**src/rtl/nibble_merge_pkg.sv**
```systemverilog
// Shared types, nibble bounds and opcode helpers for the nibble merge sequencer.
// Latency: none (definitions only); backpressure: n/a.
package nibble_merge_pkg;

    typedef enum logic [2:0] {
        OP_NOP     = 3'd0,
        OP_LOAD_LO = 3'd1,
        OP_LOAD_HI = 3'd2,
        OP_CAT_AB  = 3'd3,
        OP_CAT_BA  = 3'd4,
        OP_CLEAR   = 3'd5
    } op_e;

    typedef enum logic [1:0] {
        ST_IDLE = 2'd0,
        ST_EXEC = 2'd1,
        ST_OUT  = 2'd2
    } state_e;

    localparam int LO_MSB   = 3;
    localparam int LO_LSB   = 0;
    localparam int HI_MSB   = 7;
    localparam int HI_LSB   = 4;
    localparam int BHI_MSB  = 6;
    localparam int BHI_LSB  = 3;
    localparam int C_MSB    = 3;
    localparam int C_LSB    = 2;

    typedef struct packed {
        logic [2:0] op;
        logic [7:0] a;
        logic [6:0] b;
    } cmd_t;

    function automatic logic op_illegal(input logic [2:0] op);
        return op > OP_CLEAR;
    endfunction

endpackage

```
**src/rtl/nibble_merge_sequencer_if.sv**
```systemverilog
// Request/result bundle between two requesters, the sequencer and its consumer.
// Latency: wires only; backpressure: out_ready stalls results, reqN_ready is a one-cycle accept.
interface nibble_merge_sequencer_if;
    logic       req0_valid;
    logic [2:0] req0_op;
    logic [7:0] req0_a;
    logic [6:0] req0_b;
    logic       req0_ready;

    logic       req1_valid;
    logic [2:0] req1_op;
    logic [7:0] req1_a;
    logic [6:0] req1_b;
    logic       req1_ready;

    logic       out_valid;
    logic       out_ready;
    logic [7:0] out_d;
    logic [1:0] out_c;
    logic       out_src;
    logic       out_err;
    logic       busy;

    modport master (
        output req0_valid, req0_op, req0_a, req0_b,
        output req1_valid, req1_op, req1_a, req1_b,
        output out_ready,
        input  req0_ready, req1_ready,
        input  out_valid, out_d, out_c, out_src, out_err, busy
    );

    modport slave (
        input  req0_valid, req0_op, req0_a, req0_b,
        input  req1_valid, req1_op, req1_a, req1_b,
        input  out_ready,
        output req0_ready, req1_ready,
        output out_valid, out_d, out_c, out_src, out_err, busy
    );
endinterface

```
**src/rtl/rr_arbiter2.sv**
```systemverilog
// Two-way arbiter: round-robin on contention when RR_EN=1, else req0 always wins.
// Latency: combinational grant; backpressure: grants only while en is high.
module rr_arbiter2 #(
    parameter bit RR_EN = 1'b1
) (
    input  logic       clk,
    input  logic       rst_n,
    input  logic [1:0] req,
    input  logic       en,
    output logic [1:0] gnt
);

    // pref_q = 1 means requester 1 wins the next contended cycle
    logic pref_q;

    always_comb begin
        gnt = 2'b00;
        if (en) begin
            if (req == 2'b11) begin
                gnt = (RR_EN && pref_q) ? 2'b10 : 2'b01;
            end else begin
                gnt = req;
            end
        end
    end

    always_ff @(posedge clk or negedge rst_n) begin
        if (!rst_n) begin
            pref_q <= 1'b0;
        end else if (RR_EN && (gnt != 2'b00)) begin
            pref_q <= gnt[0];
        end
    end

endmodule

```
**src/rtl/nibble_merge_sequencer.sv**
```systemverilog
// Arbitrates two requesters onto one nibble-merge datapath with a persistent byte d.
// Latency: accept at t -> out_valid at t+2; backpressure: holds result until out_ready, no accepts while busy.
module nibble_merge_sequencer
    import nibble_merge_pkg::*;
#(
    parameter bit         RR_EN   = 1'b1,
    parameter logic [7:0] D_RESET = 8'h00
) (
    input logic                     clk,
    input logic                     rst_n,
    nibble_merge_sequencer_if.slave bus
);

    state_e     state_q;
    state_e     state_d;
    cmd_t       cmd_q;
    logic       src_q;
    logic [7:0] d_q;
    logic [1:0] c_q;
    logic       src_out_q;
    logic       err_q;
    logic [1:0] gnt;
    logic       idle;

    function automatic logic [7:0] merge(input logic [2:0] op, input logic [7:0] d,
                                         input logic [7:0] a, input logic [6:0] b);
        logic [7:0] r;
        r = d;
        case (op)
            OP_LOAD_LO: r[LO_MSB:LO_LSB] = a[LO_MSB:LO_LSB];
            OP_LOAD_HI: r[HI_MSB:HI_LSB] = b[BHI_MSB:BHI_LSB];
            OP_CAT_AB:  r = {a[LO_MSB:LO_LSB], b[LO_MSB:LO_LSB]};
            OP_CAT_BA:  r = {b[LO_MSB:LO_LSB], a[HI_MSB:HI_LSB]};
            OP_CLEAR:   r = D_RESET;
            default:    r = d;
        endcase
        return r;
    endfunction

    assign idle = (state_q == ST_IDLE);

    // rst_n gating keeps ready quiet while reset is held with a valid request pending
    rr_arbiter2 #(.RR_EN(RR_EN)) u_arb (
        .clk   (clk),
        .rst_n (rst_n),
        .req   ({bus.req1_valid, bus.req0_valid}),
        .en    (idle && rst_n),
        .gnt   (gnt)
    );

    always_ff @(posedge clk or negedge rst_n) begin
        if (!rst_n) begin
            state_q <= ST_IDLE;
        end else begin
            state_q <= state_d;
        end
    end

    always_comb begin
        state_d = state_q;
        case (state_q)
            ST_IDLE: if (gnt != 2'b00) state_d = ST_EXEC;
            ST_EXEC: state_d = ST_OUT;
            ST_OUT:  if (bus.out_ready) state_d = ST_IDLE;
            default: state_d = ST_IDLE;
        endcase
    end

    always_ff @(posedge clk or negedge rst_n) begin
        if (!rst_n) begin
            cmd_q     <= '0;
            src_q     <= 1'b0;
            d_q       <= D_RESET;
            c_q       <= 2'b00;
            src_out_q <= 1'b0;
            err_q     <= 1'b0;
        end else begin
            if (idle && (gnt != 2'b00)) begin
                cmd_q <= gnt[1] ? '{op: bus.req1_op, a: bus.req1_a, b: bus.req1_b}
                                : '{op: bus.req0_op, a: bus.req0_a, b: bus.req0_b};
                src_q <= gnt[1];
            end
            if (state_q == ST_EXEC) begin
                d_q       <= merge(cmd_q.op, d_q, cmd_q.a, cmd_q.b);
                c_q       <= cmd_q.a[C_MSB:C_LSB];
                err_q     <= op_illegal(cmd_q.op);
                src_out_q <= src_q;
            end
        end
    end

    assign bus.req0_ready = gnt[0];
    assign bus.req1_ready = gnt[1];
    assign bus.out_valid  = (state_q == ST_OUT);
    assign bus.out_d      = d_q;
    assign bus.out_c      = c_q;
    assign bus.out_src    = src_out_q;
    assign bus.out_err    = err_q;
    assign bus.busy       = !idle;

endmodule
```
**src/flat_wrapper.sv**
```systemverilog
// flat-port wrapper written by rule: the top's interface ports become plain ports
module nibble_merge_sequencer_flat import nibble_merge_pkg::*;
#(
    parameter bit         RR_EN   = 1'b1,
    parameter logic [7:0] D_RESET = 8'h00
)
  (clk, rst_n, bus_req0_valid, bus_req0_op, bus_req0_a, bus_req0_b, bus_req1_valid, bus_req1_op, bus_req1_a, bus_req1_b, bus_out_ready, bus_req0_ready, bus_req1_ready, bus_out_valid, bus_out_d, bus_out_c, bus_out_src, bus_out_err, bus_busy);
  nibble_merge_sequencer_if bus_i ();
  input logic clk;
  input logic rst_n;
  input wire logic [$bits(bus_i.req0_valid)-1:0] bus_req0_valid;
  input wire logic [$bits(bus_i.req0_op)-1:0] bus_req0_op;
  input wire logic [$bits(bus_i.req0_a)-1:0] bus_req0_a;
  input wire logic [$bits(bus_i.req0_b)-1:0] bus_req0_b;
  input wire logic [$bits(bus_i.req1_valid)-1:0] bus_req1_valid;
  input wire logic [$bits(bus_i.req1_op)-1:0] bus_req1_op;
  input wire logic [$bits(bus_i.req1_a)-1:0] bus_req1_a;
  input wire logic [$bits(bus_i.req1_b)-1:0] bus_req1_b;
  input wire logic [$bits(bus_i.out_ready)-1:0] bus_out_ready;
  output wire logic [$bits(bus_i.req0_ready)-1:0] bus_req0_ready;
  output wire logic [$bits(bus_i.req1_ready)-1:0] bus_req1_ready;
  output wire logic [$bits(bus_i.out_valid)-1:0] bus_out_valid;
  output wire logic [$bits(bus_i.out_d)-1:0] bus_out_d;
  output wire logic [$bits(bus_i.out_c)-1:0] bus_out_c;
  output wire logic [$bits(bus_i.out_src)-1:0] bus_out_src;
  output wire logic [$bits(bus_i.out_err)-1:0] bus_out_err;
  output wire logic [$bits(bus_i.busy)-1:0] bus_busy;
  assign bus_i.req0_valid = bus_req0_valid;
  assign bus_i.req0_op = bus_req0_op;
  assign bus_i.req0_a = bus_req0_a;
  assign bus_i.req0_b = bus_req0_b;
  assign bus_i.req1_valid = bus_req1_valid;
  assign bus_i.req1_op = bus_req1_op;
  assign bus_i.req1_a = bus_req1_a;
  assign bus_i.req1_b = bus_req1_b;
  assign bus_i.out_ready = bus_out_ready;
  assign bus_req0_ready = bus_i.req0_ready;
  assign bus_req1_ready = bus_i.req1_ready;
  assign bus_out_valid = bus_i.out_valid;
  assign bus_out_d = bus_i.out_d;
  assign bus_out_c = bus_i.out_c;
  assign bus_out_src = bus_i.out_src;
  assign bus_out_err = bus_i.out_err;
  assign bus_busy = bus_i.busy;
  nibble_merge_sequencer #(.RR_EN(RR_EN), .D_RESET(D_RESET)) u_core (.clk(clk), .rst_n(rst_n), .bus(bus_i));
endmodule
```
**config.mk**
```make
export PLATFORM = asap7
export DESIGN_NAME = nibble_merge_sequencer_flat
export DESIGN_NICKNAME = d
export VERILOG_FILES = /design/src/rtl/nibble_merge_pkg.sv /design/src/rtl/nibble_merge_sequencer_if.sv /design/src/rtl/rr_arbiter2.sv /design/src/rtl/nibble_merge_sequencer.sv /design/src/flat_wrapper.sv
export SDC_FILE = /design/constraint.sdc
export NUM_CORES = 1
export LEC_CHECK = 0
export BUFFER_PORTS_ARGS = -buffer_cell BUFx2_ASAP7_75t_R
export CORE_MARGIN = 1
export CORE_UTILIZATION = 49
export CORNER = BC
export DETAILED_ROUTE_END_ITERATION = 12
export PLACE_DENSITY_LB_ADDON = 0.25
export SYNTH_ARGS = -nofsm -noshare
export SYNTH_HDL_FRONTEND = slang
export SYNTH_HIERARCHICAL = 1
export SYNTH_MINIMUM_KEEP_SIZE = 0
export SYNTH_SLANG_ARGS = --single-unit
```
**constraint.sdc**
```tcl
# times in ps, capacitances in fF
create_clock -name clk -period 218 [get_ports clk]
set_input_delay 43.6 -clock clk [delete_from_list [all_inputs] [get_ports clk]]
set_output_delay 43.6 -clock clk [all_outputs]
set_load 1 [all_outputs]
```
==> results of run 1 <==
==> cells in the final DEF (no fill, tap or decap) <==
cell / count
BUFx2: 62
INVx1: 42
DFFASRHQNx1: 34
TIEHIx1: 34
NAND2x1: 32
AOI21x1: 21
OA211x2: 20
BUFx3: 12
OA21x2: 12
AO21x1: 7
OR3x1: 6
AND2x2: 4
OAI22x1: 4
AND3x1: 3
AO32x1: 3
NOR2x1: 2
OAI21x1: 2
INVx2: 2
AO22x1: 2
BUFx12: 1
BUFx8: 1
AND2x4: 1
INVx4: 1
NAND2x2: 1
AOI22x1: 1
OA33x2: 1
BUFx6f: 1
==> worst paths after layout <==
path	start	to	slack (ps)	cells past startpoint
min	bus_out_ready	u_core/state_q[1]	20	3
min in group asynchronous	rst_n	u_core/cmd_q[11]	26	2
min reg2reg	u_core/cmd_q[14]	u_core/cmd_q[14]	40	1
max reg2reg	u_core/state_q[1]	u_core/cmd_q[0]	16	8
max	u_core/state_q[1]	bus_req1_ready	8	5
max in group asynchronous	rst_n	u_core/src_q	174	2
==> metrics by stage <==
step / setup slack (ps) / total power [mW] / hold slack (ps)
global route: 0.8434 / 1.456 / 17.65
global placement: 19.37 / 1.228 / 39.34
floorplan: -8.298 / 1.085 / 26.70
CTS: 7.418 / 1.406 / 19.04
detailed placement: 16.48 / 1.237 / 39.81
finish: 7.942 / 1.404 / 20.21
==> worst max-delay path: stages, from the launching register on <==
cell	delay [ps]
DFFASRHQNx1	48
AND3x1	25
NAND2x1	12
AOI21x1	13
BUFx3	16
BUFx2	13
==> sequential cells by signal (all words and copies together), names as in the netlist <==
register / cells
u_core/cmd_q: 18
u_core/bus.out_d: 8
u_core/bus.out_c: 2
u_core/state_q: 2
u_core/bus.out_err: 1
u_core/bus.out_src: 1
u_core/src_q: 1
u_core/u_arb/pref_q: 1
==> metal layers <==
layer / GRT usage (%) / up-vias
M5: 3.690 / 0
M4: 3.398 / 32
M2: 17.01 / 1140
M1: - / 861
M6: 0 / 0
M7: 0 / -
M3: 15.27 / 132
==> power breakdown <==
part           total, mW  switching (mW)  internal (mW)
combinational      0.705           0.350          0.356
clock              0.167          0.0792         0.0881
sequential         0.531           0.112          0.419
total               1.40           0.541          0.863
==> cell type report <==
class                           instances  area (µm²)
Sequential cell                        34       12.89
Inverter                               45       2.041
Tap cell                               54       1.575
Tie cell                               34       1.487
Clock buffer                            8      0.8456
Timing Repair Buffer                   69       5.278
Multi-Input combinational cell        122       12.74
Fill cell                             350       18.25
==> logic make-up (layout without fill, tap and decap cells) <==
group | count (synthesis) | count (layout) | share of synthesized area, %
AO/OA/AOI/OAI | 73 | 73 | 29.24
buffers and inverters | 54 | 122 | 9.816
AND/OR/NAND/NOR | 49 | 49 | 15.44
flip-flops | 34 | 34 | 45.19
other | 2 | 34 | 0.3067
==> flow_metrics.env, run 1 <==
export IMPL_status="finished clean"
export IMPL_clkSlewWorstSetupHoldPaths_ps=22
export IMPL_worst_slew_pin_slew_ps=73.49
export IMPL_fin_crit_ps=210.1
export IMPL_synth_cells=212
export IMPL_globalRoute_totalOverflow=0
export IMPL_drcViolationCount=0
export IMPL_design_area_um2=36.86
export IMPL_required_ps=174
export IMPL_place_gp_congestion=0.5165
export IMPL_final_layout_size_suffix_gt1_share_pct=38.14
export IMPL_m2Wirelength_um=201
export IMPL_dieArea_um2=92.70
export IMPL_p_leak_nw=18.69
export IMPL_worst_setup_path_end_kind="primary output"
export IMPL_dr_pass1_iters=2
export IMPL_rsz0062_at_grt="no"
export IMPL_finalSetupTns_ps=0
export IMPL_hold_path_class="input pin to flip-flop"
export IMPL_grt_total_usage_pct=7.980
export IMPL_synth_warnings=34
export IMPL_cts_resized=0
export IMPL_power_density_nw_per_um2=38080
export IMPL_finalMaxSlewViolations=0
export IMPL_nets=352
export IMPL_dpl_cell_count=355
export IMPL_grt_first_pass_wirelength_um=915
export IMPL_synth_top_area_share_pct=45.19
export IMPL_maxCapViolations=0
export IMPL_ys_top_cells_by_area="DFFASRHQNx1, NAND2x1, AOI21x1"
export IMPL_route_m4_wl_um=57
export IMPL_diodes=0
export IMPL_clock_root_buffer="BUFx2"
export IMPL_rows=27
export IMPL_vdd_drop_max_v=0.006591
export IMPL_cts_hold_buffers=0
export IMPL_core_area_um2=55.11
export IMPL_worstPathMaxFanout=3
export IMPL_wl_m3_um=252
export IMPL_synthMostInstantiatedCell="INVx1"
export IMPL_antenna_left=0
export IMPL_cp_arrival_ps=166
export IMPL_ys_types=25
export IMPL_synthFlopType="DFFASRHQNx1"
export IMPL_clk_path_buf_depth=2
export IMPL_routed_wl_um=547
export IMPL_htree_levels=2
export IMPL_num_vias=2165
export IMPL_synth_top_cells_by_count="INVx1, DFFASRHQNx1, NAND2x1"
export IMPL_areaGrowthSynthToFinish_pct=29.25
export IMPL_final_cells=366
export IMPL_synthArstFlopShare_pct=100.0
export IMPL_slew_headroom_pct=77.03
export IMPL_setup_violations=0
export IMPL_yosys_register_bits=34
export IMPL_io_pins=57
export IMPL_cts_setup_buffers=3
export IMPL_top_layer_used="M5"
export IMPL_finalCritPeriodShare_pct=96.36
export IMPL_fmax_mhz=4761
export IMPL_numPortBuffers=56
export IMPL_syn_cell_area_um2=28.52
export IMPL_synth_seq_area_share_pct=45.19
export IMPL_finClkSkew_ps=2.930
export IMPL_hpwlAfterDp_um=434.9
export IMPL_drt_iter0_drc=82
export IMPL_fin_util_pct=66.88
export IMPL_grt_max_degree=35
export IMPL_die_h_um=9.628
export IMPL_syn_area_per_cell_um2=0.1345
export IMPL_wire_per_inst_um=1.495
export IMPL_grt_pass1_vias=2057
export IMPL_cts_inserted_buffers=5
export IMPL_start_util_pct=51.75
export IMPL_cts_sinks=34
export IMPL_clkLatencyLatePin_ps=38
export IMPL_synth_largest_area_cell="DFFASRHQNx1"
export IMPL_die_width_um=9.628
export IMPL_hold_violations=0
export IMPL_critical_path_class="flip-flop to primary output"
export IMPL_startpoint_type="flip-flop"
export IMPL_placed_area_um2=35.75
export IMPL_cts_tree="done"
export IMPL_routed_via_density=5.915
(Power assumes the default switching activity.)
==> run 2: changes to the inputs <==
--- a/config.mk
+++ b/config.mk
@@ -6,7 +6,7 @@
 export NUM_CORES = 1
 export LEC_CHECK = 0
 export BUFFER_PORTS_ARGS = -buffer_cell BUFx2_ASAP7_75t_R
-export CORE_MARGIN = 1
+export CORE_MARGIN = 3
 export CORE_UTILIZATION = 49
 export CORNER = BC
 export DETAILED_ROUTE_END_ITERATION = 12
==> run 2 against run 1 <==
  * Non-clock buffer count shrank 3
  * Core utilization shrank 0.93 points
  * Sequential power about the same
  * Clock skew shrank 0.49 ps
==> flow_metrics.env, run 2 (same netlist as run 1, synthesis figures left out) <==
export IMPL_status="finished clean"
export IMPL_drcViolationCount=0
export IMPL_start_util_pct=51.75
export IMPL_top_register="u_core/cmd_q"
export IMPL_die_h_um=13.63
export IMPL_num_vias=2079
export IMPL_routed_wl_um=608
export IMPL_htree_levels=2
export IMPL_clkLatencyLatePin_ps=36
export IMPL_core_area_um2=55.11
export IMPL_finalSetupTns_ps=0
export IMPL_worstPathMaxFanout=26
export IMPL_rr_endpoint="u_core/cmd_q[17]"
export IMPL_antenna_left=0
export IMPL_fin_crit_ps=203.1
export IMPL_path_buf_inv=2
export IMPL_final_layout_size_suffix_gt1_share_pct=37.13
export IMPL_max_stage_delay_ps=48
export IMPL_num_fill_cells=315
export IMPL_hpwlAfterDp_um=516.9
export IMPL_cts_hold_buffers=0
export IMPL_final_common_cell="BUFx2"
export IMPL_holdPathEnd="u_core/state_q[1]"
export IMPL_grt_pass1_vias=1920
export IMPL_crit_chain="AND3x1 -> NAND2x1 -> AOI21x1 -> BUFx6f -> BUFx6f -> NAND2x1 -> OA211x2 -> AOI21x1"
export IMPL_worst_slew_pin_slew_ps=74.62
export IMPL_slew_headroom_pct=76.68
export IMPL_fin_hold_ws_ps=21.15
export IMPL_p_leak_nw=18.27
export IMPL_startpoint_type="flip-flop"
export IMPL_globalRoute_totalOverflow=0
export IMPL_cts_setup_buffers=0
export IMPL_die_width_um=13.63
export IMPL_placed_area_um2=35.58
export IMPL_critical_path_class="flip-flop to flip-flop"
export IMPL_grt_first_pass_wirelength_um=947
export IMPL_nets=349
export IMPL_rows=27
export IMPL_setup_violations=0
export IMPL_cp_arrival_ps=226
export IMPL_wire_per_inst_um=1.684
export IMPL_final_cell_mix="BUFx2, INVx1, DFFASRHQNx1, TIEHIx1, NAND2x1"
export IMPL_finClkSkew_ps=2.444
export IMPL_fmax_mhz=4924
export IMPL_clkSlewWorstSetupHoldPaths_ps=21
export IMPL_cts_sinks=34
export IMPL_critical_path_top_delay_family="compound AO/OA/AOI/OAI gates"
export IMPL_rsz0062_at_grt="no"
export IMPL_areaGrowthSynthToFinish_pct=27.46
export IMPL_grt_total_usage_pct=4.047
export IMPL_dieArea_um2=185.7
export IMPL_clock_root_buffer="BUFx2"
export IMPL_numPortBuffers=56
export IMPL_design_area_um2=36.35
export IMPL_power_density_nw_per_um2=37120
export IMPL_r2r_slack_ps=15
export IMPL_finalMaxSlewViolations=0
export IMPL_routed_via_density=5.759
export IMPL_reg2regPathDepth=8
export IMPL_grt_max_degree=35
export IMPL_finalCritPeriodShare_pct=93.16
export IMPL_diodes=0
export IMPL_hold_path_class="input pin to flip-flop"
export IMPL_total_power_mw=1.349
export IMPL_cts_resized=0
export IMPL_required_ps=241
export IMPL_worst_setup_path_end_kind="flip-flop"
export IMPL_cts_inserted_buffers=5
export IMPL_clk_path_buf_depth=2
export IMPL_crit_path_top_delay_cell="DFFASRHQNx1"
export IMPL_io_pins=57
export IMPL_maxCapViolations=0
export IMPL_worstHoldStart="bus_out_ready"
export IMPL_hold_violations=0
export IMPL_cts_tree="done"
export IMPL_r2r_start="u_core/state_q[0]"
export IMPL_vdd_drop_max_v=0.005935
export IMPL_drt_iter0_drc=63
export IMPL_largest_reg_flops=18
export IMPL_cp_depth=8
export IMPL_min_path_cells=3
export IMPL_place_gp_congestion=0.5363
export IMPL_dr_pass1_iters=3
-- run 2: routing by layer --
layer / global-route usage, % / up-vias / routed length [µm]
M3: 6.990 / 113 / 253
M4: 3.853 / 35 / 112
M5: 2.178 / 2 / 52
M1: - / 853 / -
M2: 7.150 / 1076 / 190
M6: 0 / 0 / 0
M7: 0 / - / 0
-- run 2: cell type report --
| class | instances | area [µm²] | area share [%] |
|---|---|---|---|
| Tie cell | 34 | 1.487 | 4.091 |
| Tap cell | 54 | 1.575 | 4.332 |
| Clock buffer | 6 | 0.5395 | 1.484 |
| Timing Repair Buffer | 66 | 5.074 | 13.96 |
| Sequential cell | 34 | 12.89 | 35.46 |
| Multi-Input combinational cell | 122 | 12.74 | 35.06 |
| Inverter | 45 | 2.041 | 5.616 |
-- run 2: worst max path at each step --
stage / start / endpoint / slack (ps)
6_report: u_core/state_q[0] / u_core/cmd_q[17] / 15
5_1_grt: u_core/state_q[0] / u_core/cmd_q[17] / 9
4_1_cts: u_core/state_q[0] / bus_req1_ready / 6
3_5_place_dp: rst_n / u_core/cmd_q[17] / 15
3_3_place_gp: rst_n / u_core/cmd_q[11] / 16
2_1_floorplan: u_core/state_q[1] / u_core/cmd_q[16] / -8
-- run 2: power breakdown --
group / switching [mW] / internal [mW]
clock: 0.0715 / 0.0516
sequential: 0.114 / 0.419
combinational: 0.343 / 0.350
total: 0.529 / 0.820
-- run 2: per-stage QoR --
stage	cells	worst slack [ps]	util [%]
after floorplan	244	-8.298	-
after global placement	353	16.43	64.55
after detailed placement	353	14.60	64.55
after CTS	359	5.531	65.53
after global routing	361	8.563	65.95
final	361	14.91	65.95
-- run 2: tightest hold or removal path, stage by stage --
cell and delay [ps]:
BUFx2 10, INVx1 4, AO21x1 14
==> run 3: changes to the inputs <==
--- a/config.mk
+++ b/config.mk
@@ -5,9 +5,10 @@
 export SDC_FILE = /design/constraint.sdc
 export NUM_CORES = 1
 export LEC_CHECK = 0
+export ABC_AREA = 1
 export BUFFER_PORTS_ARGS = -buffer_cell BUFx2_ASAP7_75t_R
 export CORE_MARGIN = 3
-export CORE_UTILIZATION = 49
+export CORE_UTILIZATION = 55
 export CORNER = BC
 export DETAILED_ROUTE_END_ITERATION = 12
 export PLACE_DENSITY_LB_ADDON = 0.25
@@ -16,3 +17,4 @@
 export SYNTH_HIERARCHICAL = 1
 export SYNTH_MINIMUM_KEEP_SIZE = 0
 export SYNTH_SLANG_ARGS = --single-unit
+export TNS_END_PERCENT = 20
==> constraint.sdc (replaced) <==
# times in ps, capacitances in fF
create_clock -name clk -period 200 [get_ports clk]
set_input_delay 40 -clock clk [delete_from_list [all_inputs] [get_ports clk]]
set_output_delay 40 -clock clk [all_outputs]
set_load 1 [all_outputs]
==> run 3 against run 2 <==
  * The run now ends with setup timing unresolved
  * Combinational power is 17% higher
  * Clock skew is 0.59 ps higher
  * Clock power is 46% higher
  * Flip-flop and latch count stayed put
  * Largest power group unchanged
  * Sequential share of layout area is 2.3 points lower
==> flow_metrics.env, run 3 <==
export IMPL_vdd_drop_max_v=0.008639
export IMPL_clkLatencyLatePin_ps=37
export IMPL_required_ps=160
export IMPL_grt_first_pass_wirelength_mm=1.022
export IMPL_final_layout_size_suffix_gt1_share_pct=35.76
export IMPL_yosys_register_bits=34
export IMPL_ys_top_cells_by_area="DFFASRHQNx1, NOR2x1, AO21x1"
export IMPL_finalMaxSlewViolations=0
export IMPL_clk_path_buf_depth=2
export IMPL_rows=26
export IMPL_dr_pass1_iters=3
export IMPL_rr_endpoint="u_core/cmd_q[7]"
export IMPL_cp_arrival_ps=161
export IMPL_dieArea_um2=181.5
export IMPL_areaGrowthSynthToFinish_pct=26.50
export IMPL_synth_largest_area_cell="DFFASRHQNx1"
export IMPL_synthMostInstantiatedCell="NOR2x1"
export IMPL_hold_path_class="input pin to flip-flop"
export IMPL_numPortBuffers=56
export IMPL_r2r_start="u_core/state_q[1]"
export IMPL_fmax_mhz=4977
export IMPL_core_area_um2=51.93
export IMPL_clkSlewWorstSetupHoldPaths_ps=23
export IMPL_setup_violations=1
export IMPL_power_density_nw_per_um2=39220
export IMPL_failed_checks="setup timing"
export IMPL_hpwlAfterDp_um=543.8
export IMPL_top_register="u_core/cmd_q"
export IMPL_htree_levels=2
export IMPL_status="finished, violations left"
export IMPL_largest_reg_flops=18
export IMPL_nets=370
export IMPL_reg2regPathDepth=8
export IMPL_fin_crit_ps=200.9
export IMPL_synth_warnings=34
export IMPL_place_gp_congestion=0.5336
export IMPL_start_util_pct=59.12
export IMPL_io_pins=57
export IMPL_grt_pass1_vias=2137
export IMPL_die_h_um=13.47
export IMPL_globalRoute_totalOverflow=0
export IMPL_hold_violations=0
export IMPL_routed_via_density=5.589
export IMPL_synth_seq_area_share_pct=41.98
export IMPL_cts_sinks=34
export IMPL_setup_slack_ps=-0.9409
export IMPL_maxCapViolations=0
export IMPL_num_vias=2135
export IMPL_finClkSkew_ps=3.030
export IMPL_worstPathMaxFanout=2
export IMPL_wire_per_inst_um=1.665
export IMPL_drt_iter0_drc=46
export IMPL_final_cell_mix="BUFx2, NOR2x1, AO21x1"
export IMPL_grt_max_degree=35
export IMPL_startpoint_type="flip-flop"
export IMPL_crit_path_end="bus_req1_ready"
export IMPL_synthFlopType="DFFASRHQNx1"
export IMPL_drcViolationCount=0
export IMPL_r2r_slack_ps=7
export IMPL_total_power_mw=1.523
export IMPL_slew_headroom_pct=75.21
export IMPL_syn_cell_area_um2=30.71
export IMPL_final_common_cell="BUFx2"
export IMPL_synthArstFlopShare_pct=100.0
export IMPL_die_width_um=13.47
export IMPL_critical_path_class="flip-flop to primary output"
export IMPL_worst_slew_pin_slew_ps=79.33
export IMPL_cts_tree="done"
export IMPL_num_fill_cells=275
export IMPL_antenna_left=0
export IMPL_final_cells=382
export IMPL_clock_root_buffer="BUFx2"
export IMPL_finalCritPeriodShare_pct=100.5
export IMPL_synth_top_cells_by_count="NOR2x1, AO21x1, DFFASRHQNx1"
export IMPL_ys_types=21
export IMPL_p_leak_nw=18.94
export IMPL_syn_area_per_cell_um2=0.1318
export IMPL_diodes=0
export IMPL_synth_cells=233
export IMPL_rsz0062_at_grt="yes"
export IMPL_dpl_cell_count=371
export IMPL_grt_total_usage_pct=4.428
export IMPL_critPathLaunch="u_core/state_q[1]"
export IMPL_cts_inserted_buffers=5
export IMPL_routed_wl_um=636
export IMPL_worst_setup_path_end_kind="primary output"
export IMPL_synth_top_area_share_pct=41.98
[run 3: cell types whose count changed in the layout (fill, tap and decap cells not counted), moves of 4 or more]
cell / previous run / this run
OR3x1: 6 / 0
OA21x2: 12 / 0
OA211x2: 20 / 0
NOR2x1: 2 / 40
NOR3x1: 0 / 8
AO21x2: 0 / 4
AND2x2: 4 / 29
INVx1: 42 / 26
NAND2x1: 32 / 13
AO21x1: 7 / 38
AOI21x1: 21 / 13
[run 3: stage by stage]
| stage | hold slack (ps) | TNS, ps | setup slack, ps | utilization (%) | cell area, µm² |
|---|---|---|---|---|---|
| detailed placement | 39.98 | 0 | 13.64 | 72.35 | 37.57 |
| global route | 13.99 | -8.120 | -4.698 | 74.79 | 38.84 |
| global placement | 40.11 | 0 | 13.83 | 72.35 | 37.57 |
| floorplan | 23.10 | -139.4 | -8.413 | - | 32.37 |
| CTS | 14.94 | -0.7264 | -0.7264 | 74.73 | 38.81 |
| finish | 15.05 | -0.9409 | -0.9409 | 74.79 | 38.84 |
[run 3: logic make-up (layout without fill, tap and decap cells)]
group                  Yosys count  after routing  synth area share [%]
other                            2             34                0.2849
AND/OR/NAND/NOR                 99             99                 31.34
buffers and inverters           40            105                 8.072
flip-flops                      34             34                 41.98
AO/OA/AOI/OAI                   58             58                 18.33
[run 3: how the worst min path moves through the flow]
stage               slack (ps)                  end  cells after the start     startpoint
floorplan                   23  u_core/bus.out_c[0]                      0          rst_n
global placement            40         u_core/src_q                      1   u_core/src_q
detailed placement          40         u_core/src_q                      1   u_core/src_q
CTS                         15    u_core/state_q[1]                      3  bus_out_ready
global route                14    u_core/state_q[1]                      3  bus_out_ready
finish                      15    u_core/state_q[1]                      3  bus_out_ready
[run 3: metal layers]
metal | routed length, µm | global-route usage, %
M7 | 0 | 0
M6 | 0 | 0
M5 | 57 | 2.907
M4 | 133 | 4.020
M3 | 248 | 7.236
M2 | 196 | 8.016
[run 3: timing repair]
item / 4_1_cts / 5_1_grt
cloned: 0 / 0
hold buffers: 0 / 0
setup buffers: 3 / 0
hold endpoints to repair: 0 / 0
setup endpoints to repair: 1 / 3
pin swaps: 2 / 1
gates resized for setup: 5 / 2
[run 3: power breakdown]
group | internal (mW) | switching [mW] | total, mW
clock | 0.0960 | 0.0845 | 0.180
combinational | 0.379 | 0.429 | 0.808
sequential | 0.430 | 0.104 | 0.535
[run 3: worst max-delay path, stage by stage (launching register included)]
cell and delay [ps]:
DFFASRHQNx1 48, AND3x4 25, NAND2x2 8, AOI21x1 12
BUFx6f 18, BUFx6f 11
[run 3: layout make-up]
type / instances / area [µm²] / area share [%]
flip-flops and latches: 34 / 12.89 / 33.18
tie cells: 34 / 1.487 / 3.829
multi-input cells: 157 / 15.43 / 39.71
clock buffers: 8 / 0.8456 / 2.177
well taps: 52 / 1.516 / 3.904
inverters: 31 / 1.516 / 3.904
repair buffers: 66 / 5.161 / 13.29
